`src/rtl/io_mmio_ctrl_pkg.sv`:
```
// Shared IO map for the memory-mapped IO controller: register offsets,
// status bit positions and small decode helpers.
package io_mmio_ctrl_pkg;

    localparam int IO_OFFS_W = 8;

    localparam logic [IO_OFFS_W-1:0] IO_UART_CTRL = 8'h00;
    localparam logic [IO_OFFS_W-1:0] IO_UART_RX   = 8'h04;
    localparam logic [IO_OFFS_W-1:0] IO_UART_TX   = 8'h08;
    localparam logic [IO_OFFS_W-1:0] IO_CYC_CNT   = 8'h10;
    localparam logic [IO_OFFS_W-1:0] IO_INST_CNT  = 8'h14;
    localparam logic [IO_OFFS_W-1:0] IO_CNT_RST   = 8'h18;

    localparam int IO_ST_TX_READY = 0;
    localparam int IO_ST_RX_FULL  = 1;

    typedef enum logic [2:0] {
        IO_REG_STATUS,
        IO_REG_RX,
        IO_REG_TX,
        IO_REG_CYC,
        IO_REG_INST,
        IO_REG_CRST,
        IO_REG_NONE
    } io_reg_e;

    function automatic io_reg_e io_decode(input logic [IO_OFFS_W-1:0] offs);
        io_reg_e r;
        case (offs)
            IO_UART_CTRL: r = IO_REG_STATUS;
            IO_UART_RX:   r = IO_REG_RX;
            IO_UART_TX:   r = IO_REG_TX;
            IO_CYC_CNT:   r = IO_REG_CYC;
            IO_INST_CNT:  r = IO_REG_INST;
            IO_CNT_RST:   r = IO_REG_CRST;
            default:      r = IO_REG_NONE;
        endcase
        return r;
    endfunction

    function automatic logic [31:0] io_status_word(input logic rx_full,
                                                   input logic tx_full);
        logic [31:0] w;
        w                 = '0;
        w[IO_ST_RX_FULL]  = rx_full;
        w[IO_ST_TX_READY] = ~tx_full;
        return w;
    endfunction

endpackage

```
`src/rtl/io_hold_reg.sv`:
```
// Single-entry valid/ready holding register. With PASS_ON_DRAIN set, a full
// entry accepts a new word in the same cycle it is drained.
module io_hold_reg #(
    parameter int WIDTH         = 8,
    parameter bit PASS_ON_DRAIN = 1'b0
) (
    input  logic             clk,
    input  logic             rst_n,
    input  logic             in_valid_i,
    input  logic [WIDTH-1:0] in_data_i,
    output logic             in_ready_o,
    output logic             out_valid_o,
    output logic [WIDTH-1:0] out_data_o,
    input  logic             out_ready_i
);

    logic             full_q, full_d;
    logic [WIDTH-1:0] data_q, data_d;
    logic             drain;
    logic             push;

    assign drain       = full_q & out_ready_i;
    assign in_ready_o  = ~full_q | (PASS_ON_DRAIN & out_ready_i);
    assign push        = in_valid_i & in_ready_o;
    assign out_valid_o = full_q;
    assign out_data_o  = data_q;

    always_comb begin
        full_d = full_q;
        data_d = data_q;
        if (push) begin
            full_d = 1'b1;
            data_d = in_data_i;
        end else if (drain) begin
            full_d = 1'b0;
        end
    end

    always_ff @(posedge clk or negedge rst_n) begin
        if (!rst_n) begin
            full_q <= 1'b0;
            data_q <= '0;
        end else begin
            full_q <= full_d;
            data_q <= data_d;
        end
    end

endmodule

```
`src/rtl/io_mmio_ctrl.sv`:
```
// Memory-mapped IO controller: UART RX/TX holding registers, cycle and
// retired-instruction counters, one-cycle-latency registered load data.
module io_mmio_ctrl
    import io_mmio_ctrl_pkg::*;
#(
    parameter int CNT_WIDTH = 32,
    parameter int UART_DW   = 8
) (
    input  logic               clk,
    input  logic               rst_n,
    input  logic [31:0]        io_addr,
    input  logic [31:0]        io_wdata,
    input  logic [3:0]         io_trans,
    input  logic               io_recv,
    output logic [31:0]        io_rdata,
    input  logic               inst_retire,
    output logic [UART_DW-1:0] uart_tx_data,
    output logic               uart_tx_valid,
    input  logic               uart_tx_ready,
    input  logic [UART_DW-1:0] uart_rx_data,
    input  logic               uart_rx_valid,
    output logic               uart_rx_ready
);

    io_reg_e                reg_sel;
    logic                   wr_tx;
    logic                   wr_cnt_rst;
    logic                   rx_pop;
    logic                   rx_full;
    logic [UART_DW-1:0]     rx_byte;
    logic                   tx_ready_in;
    logic [CNT_WIDTH-1:0]   cyc_q, cyc_d;
    logic [CNT_WIDTH-1:0]   inst_q, inst_d;
    logic [31:0]            rdata_q, rdata_d;
    logic [31:0]            rd_mux;
    logic                   unused_bits;

    assign unused_bits = ^{io_addr[31:8], io_wdata[31:UART_DW], tx_ready_in};

    assign reg_sel    = io_decode(io_addr[7:0]);
    assign wr_tx      = io_trans[0] && (reg_sel == IO_REG_TX);
    assign wr_cnt_rst = (|io_trans) && (reg_sel == IO_REG_CRST);
    // Popping requires a full entry, so it can never collide with a capture.
    assign rx_pop     = io_recv && (reg_sel == IO_REG_RX) && rx_full;

    io_hold_reg #(
        .WIDTH         (UART_DW),
        .PASS_ON_DRAIN (1'b0)
    ) u_rx_hold (
        .clk         (clk),
        .rst_n       (rst_n),
        .in_valid_i  (uart_rx_valid),
        .in_data_i   (uart_rx_data),
        .in_ready_o  (uart_rx_ready),
        .out_valid_o (rx_full),
        .out_data_o  (rx_byte),
        .out_ready_i (rx_pop)
    );

    // A write landing on a full, stalled TX entry is dropped by in_ready_o.
    io_hold_reg #(
        .WIDTH         (UART_DW),
        .PASS_ON_DRAIN (1'b1)
    ) u_tx_hold (
        .clk         (clk),
        .rst_n       (rst_n),
        .in_valid_i  (wr_tx),
        .in_data_i   (io_wdata[UART_DW-1:0]),
        .in_ready_o  (tx_ready_in),
        .out_valid_o (uart_tx_valid),
        .out_data_o  (uart_tx_data),
        .out_ready_i (uart_tx_ready)
    );

    always_comb begin
        rd_mux = '0;
        case (reg_sel)
            IO_REG_STATUS: rd_mux = io_status_word(rx_full, uart_tx_valid);
            IO_REG_RX:     rd_mux = rx_full ? 32'(rx_byte) : 32'h0;
            IO_REG_CYC:    rd_mux = 32'(cyc_q);
            IO_REG_INST:   rd_mux = 32'(inst_q);
            default:       rd_mux = '0;
        endcase
    end

    always_comb begin
        cyc_d   = cyc_q + CNT_WIDTH'(1);
        inst_d  = inst_q + CNT_WIDTH'(inst_retire);
        rdata_d = rdata_q;
        if (wr_cnt_rst) begin
            cyc_d  = '0;
            inst_d = '0;
        end
        if (io_recv) begin
            rdata_d = rd_mux;
        end
    end

    always_ff @(posedge clk or negedge rst_n) begin
        if (!rst_n) begin
            cyc_q   <= '0;
            inst_q  <= '0;
            rdata_q <= '0;
        end else begin
            cyc_q   <= cyc_d;
            inst_q  <= inst_d;
            rdata_q <= rdata_d;
        end
    end

    assign io_rdata = rdata_q;

endmodule

```
`config.mk`:
```
export PLATFORM = asap7
export DESIGN_NAME = io_mmio_ctrl
export DESIGN_NICKNAME = d
export VERILOG_FILES = /design/src/rtl/io_mmio_ctrl_pkg.sv /design/src/rtl/io_hold_reg.sv /design/src/rtl/io_mmio_ctrl.sv
export SDC_FILE = /design/constraint.sdc
export NUM_CORES = 1
export LEC_CHECK = 0
export BUFFER_PORTS_ARGS = -buffer_cell BUFx4_ASAP7_75t_R
export CAP_MARGIN = 0
export CORE_MARGIN = 1.5
export CORE_UTILIZATION = 30
export CORNER = BC
export DETAILED_ROUTE_END_ITERATION = 6
export PLACE_DENSITY = 0.51
export SETUP_SLACK_MARGIN = 2.0
export SYNTH_ARGS = -nofsm -noshare
export SYNTH_HDL_FRONTEND = slang
export SYNTH_SLANG_ARGS = --single-unit
```
`constraint.sdc`:
```
# times in ps, capacitances in fF
create_clock -name clk -period 350 [get_ports clk]
set_clock_uncertainty 20 [all_clocks]
set_input_delay 70 -clock clk [delete_from_list [all_inputs] [get_ports clk]]
set_output_delay 70 -clock clk [all_outputs]
set_load 0.5 [all_outputs]
```
=== After elaboration in Yosys (flattened, before gate mapping) ===
Index checks and enable logic that the tools add are counted.

* Bits of input ports: 82
* Flip-flop bits (word level): 114
* Logic and storage cells: 44

* $add $sub $neg: 2
* Bitwise logic cells: 7
* Reductions and logical operators: 9
* Mux-type cells: 9
* Equality and inequality tests: 10

{| class="wikitable"
|+ Operators by type and width
! cell !! number
|-
| $pmux 32 s4 || 1
|-
| $mux 32 || 2
|-
| $add 32x1->32 || 1
|-
| $add 32x1->32 const B || 1
|-
| $eq 8x5->1 const B || 3
|-
| $pmux 3 s6 || 1
|-
| $eq 8x3->1 const B || 1
|-
| $eq 8x4->1 const B || 1
|-
| $logic_not 8->1 || 1
|-
| $mux 8 || 1
|-
| $eq 3x2->1 const B || 2
|-
| $eq 3x3->1 const B || 2
|-
| $and 1x1->1 || 4
|-
| $logic_and 1x1->1 || 4
|-
| $mux 1 || 4
|-
| $reduce_bool 2->1 || 2
|-
| $reduce_or 4->1 || 1
|-
| $eq 3x1->1 const B || 1
|-
| $logic_not 3->1 || 1
|-
| $not 1->1 || 2
|-
| $or 1x1->1 || 1
|}

=== Logic depth before layout (Yosys ltp) ===
Gate-level depths: netlist of run 1.

* Depth in word-level cells: 8
* Depth in mapped cells: 7
* Gate-level depth less buffers: 5

=== Hierarchy ===
A second synthesis of run 1 with hierarchy kept.

* Cells, all modules: 586
* Area, all modules: 88.778 µm²

{| class="wikitable"
|+ By module, submodules not included
! module !! cells each !! area an instance (µm²) !! times used !! sequential area each (µm²)
|-
| io_mmio_ctrl || 504 || 76.093 || 1 || 36.392
|-
| io_hold_reg (u_tx_hold) || 42 || 6.371 || 1 || 3.412
|-
| io_hold_reg (u_rx_hold) || 40 || 6.313 || 1 || 3.412
|}

=== Worst setup path after synthesis of run 1 ===
No wires, ideal clock.

* Path type: flip-flop to flip-flop
* Start: register cyc_q[0]
* End: register cyc_q[21]
* Clock period less this slack: 253.8 ps
* Data arrival time: 219.0 ps
* Data required time: 315.2 ps
* Path buffers: 1
* Path slack: 96.2 ps
* Setup time: 14.8 ps
* Cell stages (with the launch flop): 7
* Path through: DFFASRHQNx1 > OR4x2 > OR5x2 > BUFx6f > OR4x1 > NAND2x1 > AND3x2

* Cells in the longest elaborated chain, start to end: 2

{| class="wikitable"
|+ RTL lines
! element !! RTL line !! source
|-
| start, declared || io_mmio_ctrl.sv:32 || <nowiki>logic [CNT_WIDTH-1:0] cyc_q, cyc_d;</nowiki>
|-
| start signal, assigned || io_mmio_ctrl.sv:105 || <nowiki>cyc_q <= cyc_d;</nowiki>
|-
| $add 32x1->32 || io_mmio_ctrl.sv:87 || <nowiki>cyc_d = cyc_q + CNT_WIDTH'(1);</nowiki>
|-
| $mux 32 || io_mmio_ctrl.sv:90 || <nowiki>if (wr_cnt_rst) begin</nowiki>
|-
| via cyc_d[21] || io_mmio_ctrl.sv:32 ||
|}

The timed path passes the listed nets, and every way through them passes these cells.
A chain may end at the register's enable or synchronous reset.

=== Final worst setup path of run 1 ===
* Start: register cyc_q[0]
* End: register cyc_q[31]

Same word-level chain as after synthesis.

==> flow_metrics.tcl, run 1 <==
set metrics [dict create \
    crit_family "simple AND/OR/NAND/NOR gates" \
    drt_pre_antenna_iters 4 \
    grt_pass1_wl_um 2940 \
    avgViaCountPerCell 6.76 \
    hold_ws_ps 4.05 \
    m2_length_um 753 \
    rr_endpoint "cyc_q[31]" \
    post-route-util_pct 37.6 \
    p_leak_nw 53.9 \
    start_util_pct 30.2 \
    drc 0 \
    outcome "finished, final reports clean" \
    worst_setup_path_end_kind "register" \
    cts.sinks 114 \
    grt_usage_pct 5.80 \
    placed_area_um2 100 \
    r2r_start "cyc_q[0]" \
    cts-root-buf "BUFx4" \
    grt_max_degree 75 \
    finalCriticalPeriod_ps 283 \
    ys_ff_latch 114 \
    setup_violations 0 \
    yosysWarnings 1 \
    die_h_um 19.9 \
    final_area_um2 106 \
    final_hold_viol_count 0 \
    synth_cells 559 \
    layout-drive-gt1-share_pct 33.7 \
    drtIter0Drc 153 \
    dp_hpwl_um 1350 \
    cts_buffer_depth 2 \
    io_buffer_count 75 \
    cp-start-kind "register" \
    min_period_over_period_pct 81.0 \
    ir_worst_vdd_uv 4340 \
    clk_pin_slew_ps 11 \
    grt_overflow 0 \
    cp.required_ps 377 \
    cts_made_buffers 17 \
    nNetsFinal 829 \
    die_w_um 19.9 \
    n_fill_cell 1386 \
    setup-tns-final_ps 0 \
    slowest_delay_ps 60 \
    r2r_slack_ps 67 \
    num_io_pins 124 \
    final_cell_mix "DFFASRHQNx1, TIEHIx1, BUFx4" \
    rsz0062_at_grt "no" \
    antenna_cells 0 \
    maxCapViolations 0 \
    wl_per_cell_um 2.09 \
    gp_congestion 0.543 \
    htreeDepth 4 \
    antenna_left 0 \
    cts_hold_buf 0 \
    vias 5972 \
    path_cells "OR4x2 > OR5x2 > OR5x1 > XOR2x2 > AND2x2" \
    cp.arrival_ps 311 \
    die_area_um2 394 \
    critPathMaxFanout 15 \
    hold_path.class "in -> async" \
    worst_pin_slew_ps 160 \
    wl_um 1850 \
    yosysUniqueCellTypes 29 \
    cts_tree "done" \
    timing.slew.headroom_pct 49.9 \
    reg2reg_depth 5 \
    synth_area_um2 85.3 \
    cts-resized-gates 0 \
    fin_cells 884 \
    dp_cells 852 \
    highest_layer "M5" \
    post-cts-setup-buffers 0 \
    power_density_nw_per_um2 13900 \
    syn_to_final_growth_pct 24.2 \
    rows 62 \
    crit_buf_inv 0 \
    synth_seq_area_share_pct 50.7 \
    clk_latency_ps 63 \
    wl_m4_um 107 \
    maxSlewViolCount 0 \
    syn_area_per_cell_um2 0.153 \
    fmax_ghz 3.53 \
    criticalPathCategory "reg -> reg" \
    route.m3.wl_um 894 \
    coreArea_um2 282 \
    slowest_stage "OR5x2" \
    first_global_vias 5727 \
]
per-stage QoR:
stage               setup slack [ps]  power (mW)
CTS                             68.7        1.48
global placement                65.9       0.829
finish                          66.6        1.47
global route                    63.9        1.52
floorplan                       96.2       0.754
detailed placement              66.1       0.833
per-layer routing:
metal  vias to the layer above  track usage [%]
M7                           -                0
M6                           0                0
M5                           0             2.01
M4                          78             1.36
M3                         255             11.4
M2                        3410             13.6
M1                        2229                -
registers in the layout, indices dropped and copies added, names as in the netlist:
signal and cells:
u_rx_hold.out_valid_o 1, inst_q 32, u_tx_hold.out_valid_o 1, u_tx_hold.out_data_o 8, cyc_q 32, u_rx_hold.out_data_o 8
io_rdata 32
area by class of cell:
cell class	instances	area (um2)	area share, %
sequential	114	43.2	40.8
multi-input combinational	364	37.6	35.5
timing repair buffer	86	8.62	8.13
clock buffer	27	5.37	5.06
tie	114	4.99	4.71
tap	124	3.62	3.41
inverter	50	2.19	2.06
clock inverter	5	0.379	0.358
Yosys cell counts:
| library cell | number | area (um2) |
|---|---|---|
| OA222x2 | 8 | 1.40 |
| TIEHIx1 | 1 | 0.0437 |
| BUFx2 | 28 | 2.04 |
| DFFASRHQNx1 | 114 | 43.2 |
| OR3x4 | 2 | 0.262 |
| OR2x4 | 3 | 0.350 |
| NOR2x1 | 8 | 0.700 |
| OR5x2 | 1 | 0.131 |
| NAND2x1 | 43 | 3.76 |
| AND3x2 | 2 | 0.204 |
| BUFx3 | 1 | 0.0875 |
| OR3x1 | 36 | 3.15 |
| OA21x2 | 17 | 1.74 |
| AND2x2 | 17 | 1.49 |
| AO21x1 | 8 | 0.700 |
| XOR2x2 | 15 | 2.41 |
| XNOR2x2 | 1 | 0.160 |
| OR2x2 | 38 | 3.32 |
| OA211x2 | 31 | 3.62 |
| OR4x2 | 2 | 0.233 |
| INVx1 | 50 | 2.19 |
| AOI21x1 | 29 | 3.38 |
| OR4x1 | 31 | 3.16 |
| OR5x1 | 15 | 1.75 |
| OA22x2 | 1 | 0.146 |
| NOR3x1 | 1 | 0.160 |
| AND3x1 | 36 | 3.15 |
| OAI21x1 | 19 | 2.22 |
| BUFx6f | 1 | 0.146 |
power breakdown:
part,switching [mW],leakage [nW],internal [mW]
Clock,0.212,5.34,0.433
Sequential,0.0982,13.0,0.474
Combinational,0.103,35.6,0.150
how the worst max path moves through the flow:
stage	startpoint	to	slack [ps]	cells after the start
2_1_floorplan	cyc_q[0]	cyc_q[21]	96	6
3_3_place_gp	io_addr[5]	io_rdata[25]	66	7
3_5_place_dp	inst_retire	inst_q[27]	66	6
4_1_cts	cyc_q[0]	cyc_q[31]	69	5
5_1_grt	cyc_q[0]	cyc_q[31]	64	5
6_report	cyc_q[0]	cyc_q[31]	67	5
cell families after synthesis:
| kind of cell | after synthesis | share of synthesized area, % |
|---|---|---|
| simple gates | 235 | 25.6 |
| other cells | 1 | 0.0513 |
| flops | 114 | 50.7 |
| buf+inv | 80 | 5.23 |
| compound gates | 113 | 15.5 |
| xor+xnor | 16 | 3.01 |
Note: power is estimated with default switching activity, not from simulation.
==> inputs of run 2 (changes only) <==
ABC_AREA = 1   (was default)
PLACE_DENSITY = 0.52   (was 0.51)
clock period = 240 ps   (was 350 ps; I/O delays follow)
==> flow_metrics.tcl, run 2 <==
set metrics [dict create \
    drt_pre_antenna_iters 4 \
    outcome "finished, final reports clean" \
    r2r_start "inst_q[3]" \
    synth_seq_area_share_pct 40.1 \
    finalCriticalPeriod_ps 219 \
    maxSlewViolCount 0 \
    cp-endpoint "inst_q[19]" \
    cts_made_buffers 17 \
    clk_pin_slew_ps 12 \
    whs_path_depth 5 \
    grt_usage_pct 6.41 \
    critPathLaunch "inst_q[3]" \
    synthFlopType "DFFASRHQNx1" \
    synth_xor_area_share_pct 0.892 \
    coreArea_um2 352 \
    wl_per_cell_um 2.02 \
    synth.area.top_cells "DFFASRHQNx1, NOR2x1, NAND2x1" \
    synth_fa_ha_area_share_pct 0 \
    rr_endpoint "inst_q[19]" \
    vias 7576 \
    antenna_cells 0 \
    power_density_nw_per_um2 17700 \
    nNetsFinal 1161 \
    synth_comb_area_leader "simple AND/OR/NAND/NOR gates" \
    cp.arrival_ps 246 \
    drtIter0Drc 134 \
    async_flop_share_pct 100 \
    final_area_um2 133 \
    die_area_um2 482 \
    criticalPathCategory "reg -> reg" \
    wl_um 2490 \
    final_common_cell "NOR2x1" \
    dp_hpwl_um 1960 \
    r2r_slack_ps 21 \
    ys_ff_latch 114 \
    worst_setup_path_end_kind "register" \
    critPathMaxFanout 6 \
    htreeDepth 4 \
    gp_congestion 0.572 \
    synth_most_common_cell "NOR2x1" \
    layout-drive-gt1-share_pct 20.9 \
    cts_tree "done" \
    post-cts-setup-buffers 0 \
    ir_worst_vdd_uv 4760 \
    synth_common_cells "NOR2x1, INVx1, NAND2x1" \
    rsz0062_at_grt "no" \
    cts.sinks 114 \
    synth_compound_area_share_pct 16.7 \
    syn_area_per_cell_um2 0.129 \
    antenna_left 0 \
    grt_overflow 0 \
    hold_path.class "in -> reg" \
    grt_max_degree 34 \
    synthSimpleGateAreaFrac_pct 34.3 \
    die_w_um 22.0 \
    min_period_over_period_pct 91.2 \
    yosysWarnings 1 \
    worst_pin_slew_ps 125 \
    setup_violations 0 \
    num_io_pins 124 \
    synth_area_um2 108 \
    grt_pass1_wl_um 3850 \
    clk_latency_ps 64 \
    synth_top_area_cell "DFFASRHQNx1" \
    fmax_ghz 4.57 \
    cp.required_ps 267 \
    p_leak_nw 66.8 \
    die_h_um 22.0 \
    avgViaCountPerCell 6.16 \
    drc 0 \
    rows 69 \
    timing.slew.headroom_pct 60.8 \
    first_global_vias 7079 \
    maxCapViolations 0 \
    io_buffer_count 75 \
    syn_to_final_growth_pct 23.3 \
    synth_top_area_share_pct 40.1 \
    cts_buffer_depth 2 \
    reg2reg_depth 7 \
    synth_cells 834 \
    setup-tns-final_ps 0 \
    cts-root-buf "BUFx4" \
    final_hold_viol_count 0 \
    yosysUniqueCellTypes 28 \
    final_cell_mix "NOR2x1, INVx1, NAND2x1" \
    hold_ws_ps 4.77 \
    placed_area_um2 125 \
    start_util_pct 30.6 \
    cp-start-kind "register" \
]
run 2: cell count changes after synthesis, moves of 16 or more:
cell	before	now
OAI21x1	19	54
INVx1	50	131
OR2x2	38	3
NOR2x1	8	193
AOI21x1	29	49
OA211x2	31	0
BUFx2	28	12
OR3x1	36	0
AOI22x1	0	22
NAND2x1	43	131
OR4x1	31	1
run 2: how the worst min path moves through the flow:
stage,start,end,slack [ps]
after floorplan,rst_n,cyc_q[0],11
after global placement,u_tx_hold.out_data_o[0],u_tx_hold.out_data_o[0],25
after detailed placement,u_tx_hold.out_data_o[1],u_tx_hold.out_data_o[1],25
after CTS,io_wdata[2],u_tx_hold.out_data_o[2],1
after global routing,io_wdata[0],u_tx_hold.out_data_o[0],2
final,io_wdata[3],u_tx_hold.out_data_o[3],5
run 2: critical path: stages, from the launching register on:
cell and delay, ps:
DFFASRHQNx1 55, NOR2x1 26, NAND2x1 26, NOR2x1 17, NAND2x2 19, NOR2x1 14, AND2x2 18, NOR2x1 7
run 2: kinds of logic after synthesis:
logic type	Yosys count
compound gates	154
buf+inv	161
xor+xnor	6
flops	114
other cells	1
simple gates	398
run 2: area by class of cell:
cell class,instances,area [um2]
multi-input cells,558,56.0
repair buffers,137,13.1
well taps,138,4.02
tie cells,114,4.99
inverters,137,6.12
clock inverters,5,0.394
clock buffers,27,5.26
fillers,1841,219
flip-flops and latches,114,43.2
run 2: metrics by stage:
step / utilization (%) / setup WS (ps) / total power [mW] / std cells
CTS: 37.8 / 20.5 / 2.38 / 1230
global route: 37.8 / 12.6 / 2.44 / 1230
floorplan: - / 37.5 / 1.29 / 947
detailed placement: 35.4 / 17.0 / 1.41 / 1159
global placement: 35.4 / 16.9 / 1.41 / 1159
finish: 37.8 / 21.2 / 2.36 / 1230
run 2: routing by layer:
metal	vias to the layer above	wire [um]	GRT usage, %
M7	-	0	0
M6	0	0	0
M5	0	32	1.22
M4	33	188	2.50
M3	281	1160	12.1
M2	4313	1110	15.6
M1	2949	-	-
run 2: power breakdown:
group / internal, mW / switching, mW / total [mW]
sequential: 0.681 / 0.143 / 0.825
combinational: 0.263 / 0.323 / 0.587
clock: 0.620 / 0.327 / 0.946
total: 1.56 / 0.793 / 2.36
run 2: timing repair:
action	4_1_cts	5_1_grt
resized for setup	0	0
endpoints found under the hold margin	54	0
hold buffers	39	0
==> inputs of run 3 (changes only) <==
CORE_ASPECT_RATIO = 0.75   (was default)
==> flow_metrics.tcl, run 3 (synthesis results as in run 2) <==
set metrics [dict create \
    drt_pre_antenna_iters 4 \
    crit_buf_inv 1 \
    cp.required_ps 258 \
    wl_per_cell_um 2.09 \
    clk_pin_slew_ps 9 \
    critPathMaxFanout 6 \
    timing.slew.headroom_pct 67.3 \
    worst_setup_path_end_kind "register" \
    drc 0 \
    final_cell_mix "NOR2x1, INVx1, NAND2x1" \
    slowest_delay_ps 53 \
    min_to "inst_q[1]" \
    start_util_pct 30.5 \
    wl_m4_um 196 \
    cts_buffer_depth 2 \
    holdCritStartpoint "inst_retire" \
    antenna_cells 0 \
    final_hold_viol_count 0 \
    whs_path_depth 4 \
    n_fill_cell 1811 \
    crit_family "simple AND/OR/NAND/NOR gates" \
    avgViaCountPerCell 6.31 \
    slowest_stage "DFFASRHQNx1" \
    criticalPathCategory "reg -> reg" \
    grt_overflow 0 \
    cts_tree "done" \
    syn_to_final_growth_pct 25.6 \
    grt_usage_pct 6.48 \
    hold_path.class "in -> reg" \
    grt_pass1_wl_um 3880 \
    clockPowerShare_pct 46.5 \
    die_w_um 24.9 \
    dp_hpwl_um 2010 \
    maxSlewViolCount 0 \
    p_leak_nw 70.0 \
    switching_power_uw 819 \
    clk_latency_ps 68 \
    cts.sinks 114 \
    ir_worst_vdd_uv 11800 \
    power_frac_seq_pct 30.8 \
    dp_worst_setup_slack_ps 13.1 \
    rsz0062_at_grt "no" \
    r2r_slack_ps 12 \
    comb_power_share_pct 22.7 \
    num_io_pins 124 \
    cts-root-buf "BUFx8" \
    p_sw_share_pct 30.8 \
    p_int_mw 1.84 \
    nNetsFinal 1174 \
    die_area_um2 484 \
    layout-drive-gt1-share_pct 21.6 \
    r2r_start "inst_q[0]" \
    gp_congestion 0.570 \
    setup_violations 0 \
    coreArea_um2 354 \
    worst_pin_slew_ps 105 \
    maxCapViolations 0 \
    cp.arrival_ps 246 \
    setup-tns-final_ps 0 \
    antenna_left 0 \
    rr_endpoint "inst_q[19]" \
    crit_top_cell "NOR2x1" \
    rows 60 \
    fmax_ghz 4.38 \
    power_density_nw_per_um2 19600 \
    reg2reg_depth 7 \
    first_global_vias 6876 \
    path_cells "NOR2x1 > NAND2x2 > INVx1 > NAND2x2 > NOR2x1 > AND2x2 > NOR2x1" \
    route.m3.wl_um 1100 \
    drtIter0Drc 162 \
    io_buffer_count 75 \
    cts_made_buffers 17 \
    grt_max_degree 30 \
    outcome "finished, final reports clean" \
    min_period_over_period_pct 95.2 \
    wl_um 2550 \
    cp-start-kind "register" \
    final_common_cell "NOR2x1" \
    finalCriticalPeriod_ps 228 \
    die_h_um 19.4 \
    htreeDepth 4 \
    worst_slack_ps 11.5 \
    m2_length_um 1210 \
    vias 7715 \
    crit_cells 7 \
]
-- run 3: changes by cell type in the layout (fill, tap and decap cells not counted), sizes merged --
cell / delta
BUF: +14
INV: -4
-- run 3: worst max path at each step --
stage	startpoint	endpoint	slack, ps
2_1_floorplan	cyc_q[0]	cyc_q[22]	38
3_3_place_gp	io_addr[6]	io_rdata[26]	14
3_5_place_dp	io_addr[6]	io_rdata[26]	13
4_1_cts	inst_q[0]	inst_q[19]	21
5_1_grt	inst_q[0]	inst_q[19]	4
6_report	inst_q[0]	inst_q[19]	12
-- run 3: metal layers --
metal	part of all wire [%]	vias up	global-route usage (%)
M1	-	2972	-
M2	47	4410	17.3
M5	2.0	0	1.50
M4	7.7	46	2.33
M6	0	0	0
M3	43	287	11.0
M7	0	-	0
-- run 3: stage by stage --
step	power, mW	util [%]	std cells	cell area (um2)	hold slack (ps)
after floorplan	1.29	-	947	113	11.1
after global placement	1.42	35.2	1146	125	24.6
after detailed placement	1.42	35.2	1146	125	24.8
after CTS	2.67	38.0	1212	135	1.02
after global routing	2.74	38.2	1222	136	0.0384
final	2.66	38.2	1222	136	1.53
-- run 3: power groups by stage --
stage          clock network [mW]  registers (mW)  logic (mW)
6_report                     1.24           0.821       0.603
5_1_grt                      1.28           0.830       0.636
4_1_cts                      1.24           0.824       0.603
3_5_place_dp                    0           0.832       0.587
3_3_place_gp                    0           0.832       0.585
2_1_floorplan                   0           0.806       0.480
-- run 3: final cells by class --
type                            count  area, um2  area share (%)
Clock buffer                       28       7.46            5.51
Clock inverter                      1     0.0729          0.0538
Inverter                          137       6.12            4.52
Multi-Input combinational cell    558       56.0            41.3
Sequential cell                   114       43.2            31.9
Tap cell                          120       3.50            2.58
Tie cell                          114       4.99            3.68
Timing Repair Buffer              150       14.2            10.5
-- run 3: worst reg2reg max path, stage by stage (launching register included) --
cell and delay, ps:
DFFASRHQNx1 53, NOR2x1 25, NAND2x2 24, INVx1 15, NAND2x2 20, NOR2x1 16, AND2x2 18, NOR2x1 8
-- run 3: timing repair --
action                                 CTS  global route
gates resized for setup                  0             0
endpoints found under the hold margin   49            12
hold buffers                            37            10
setup buffers                            0             0
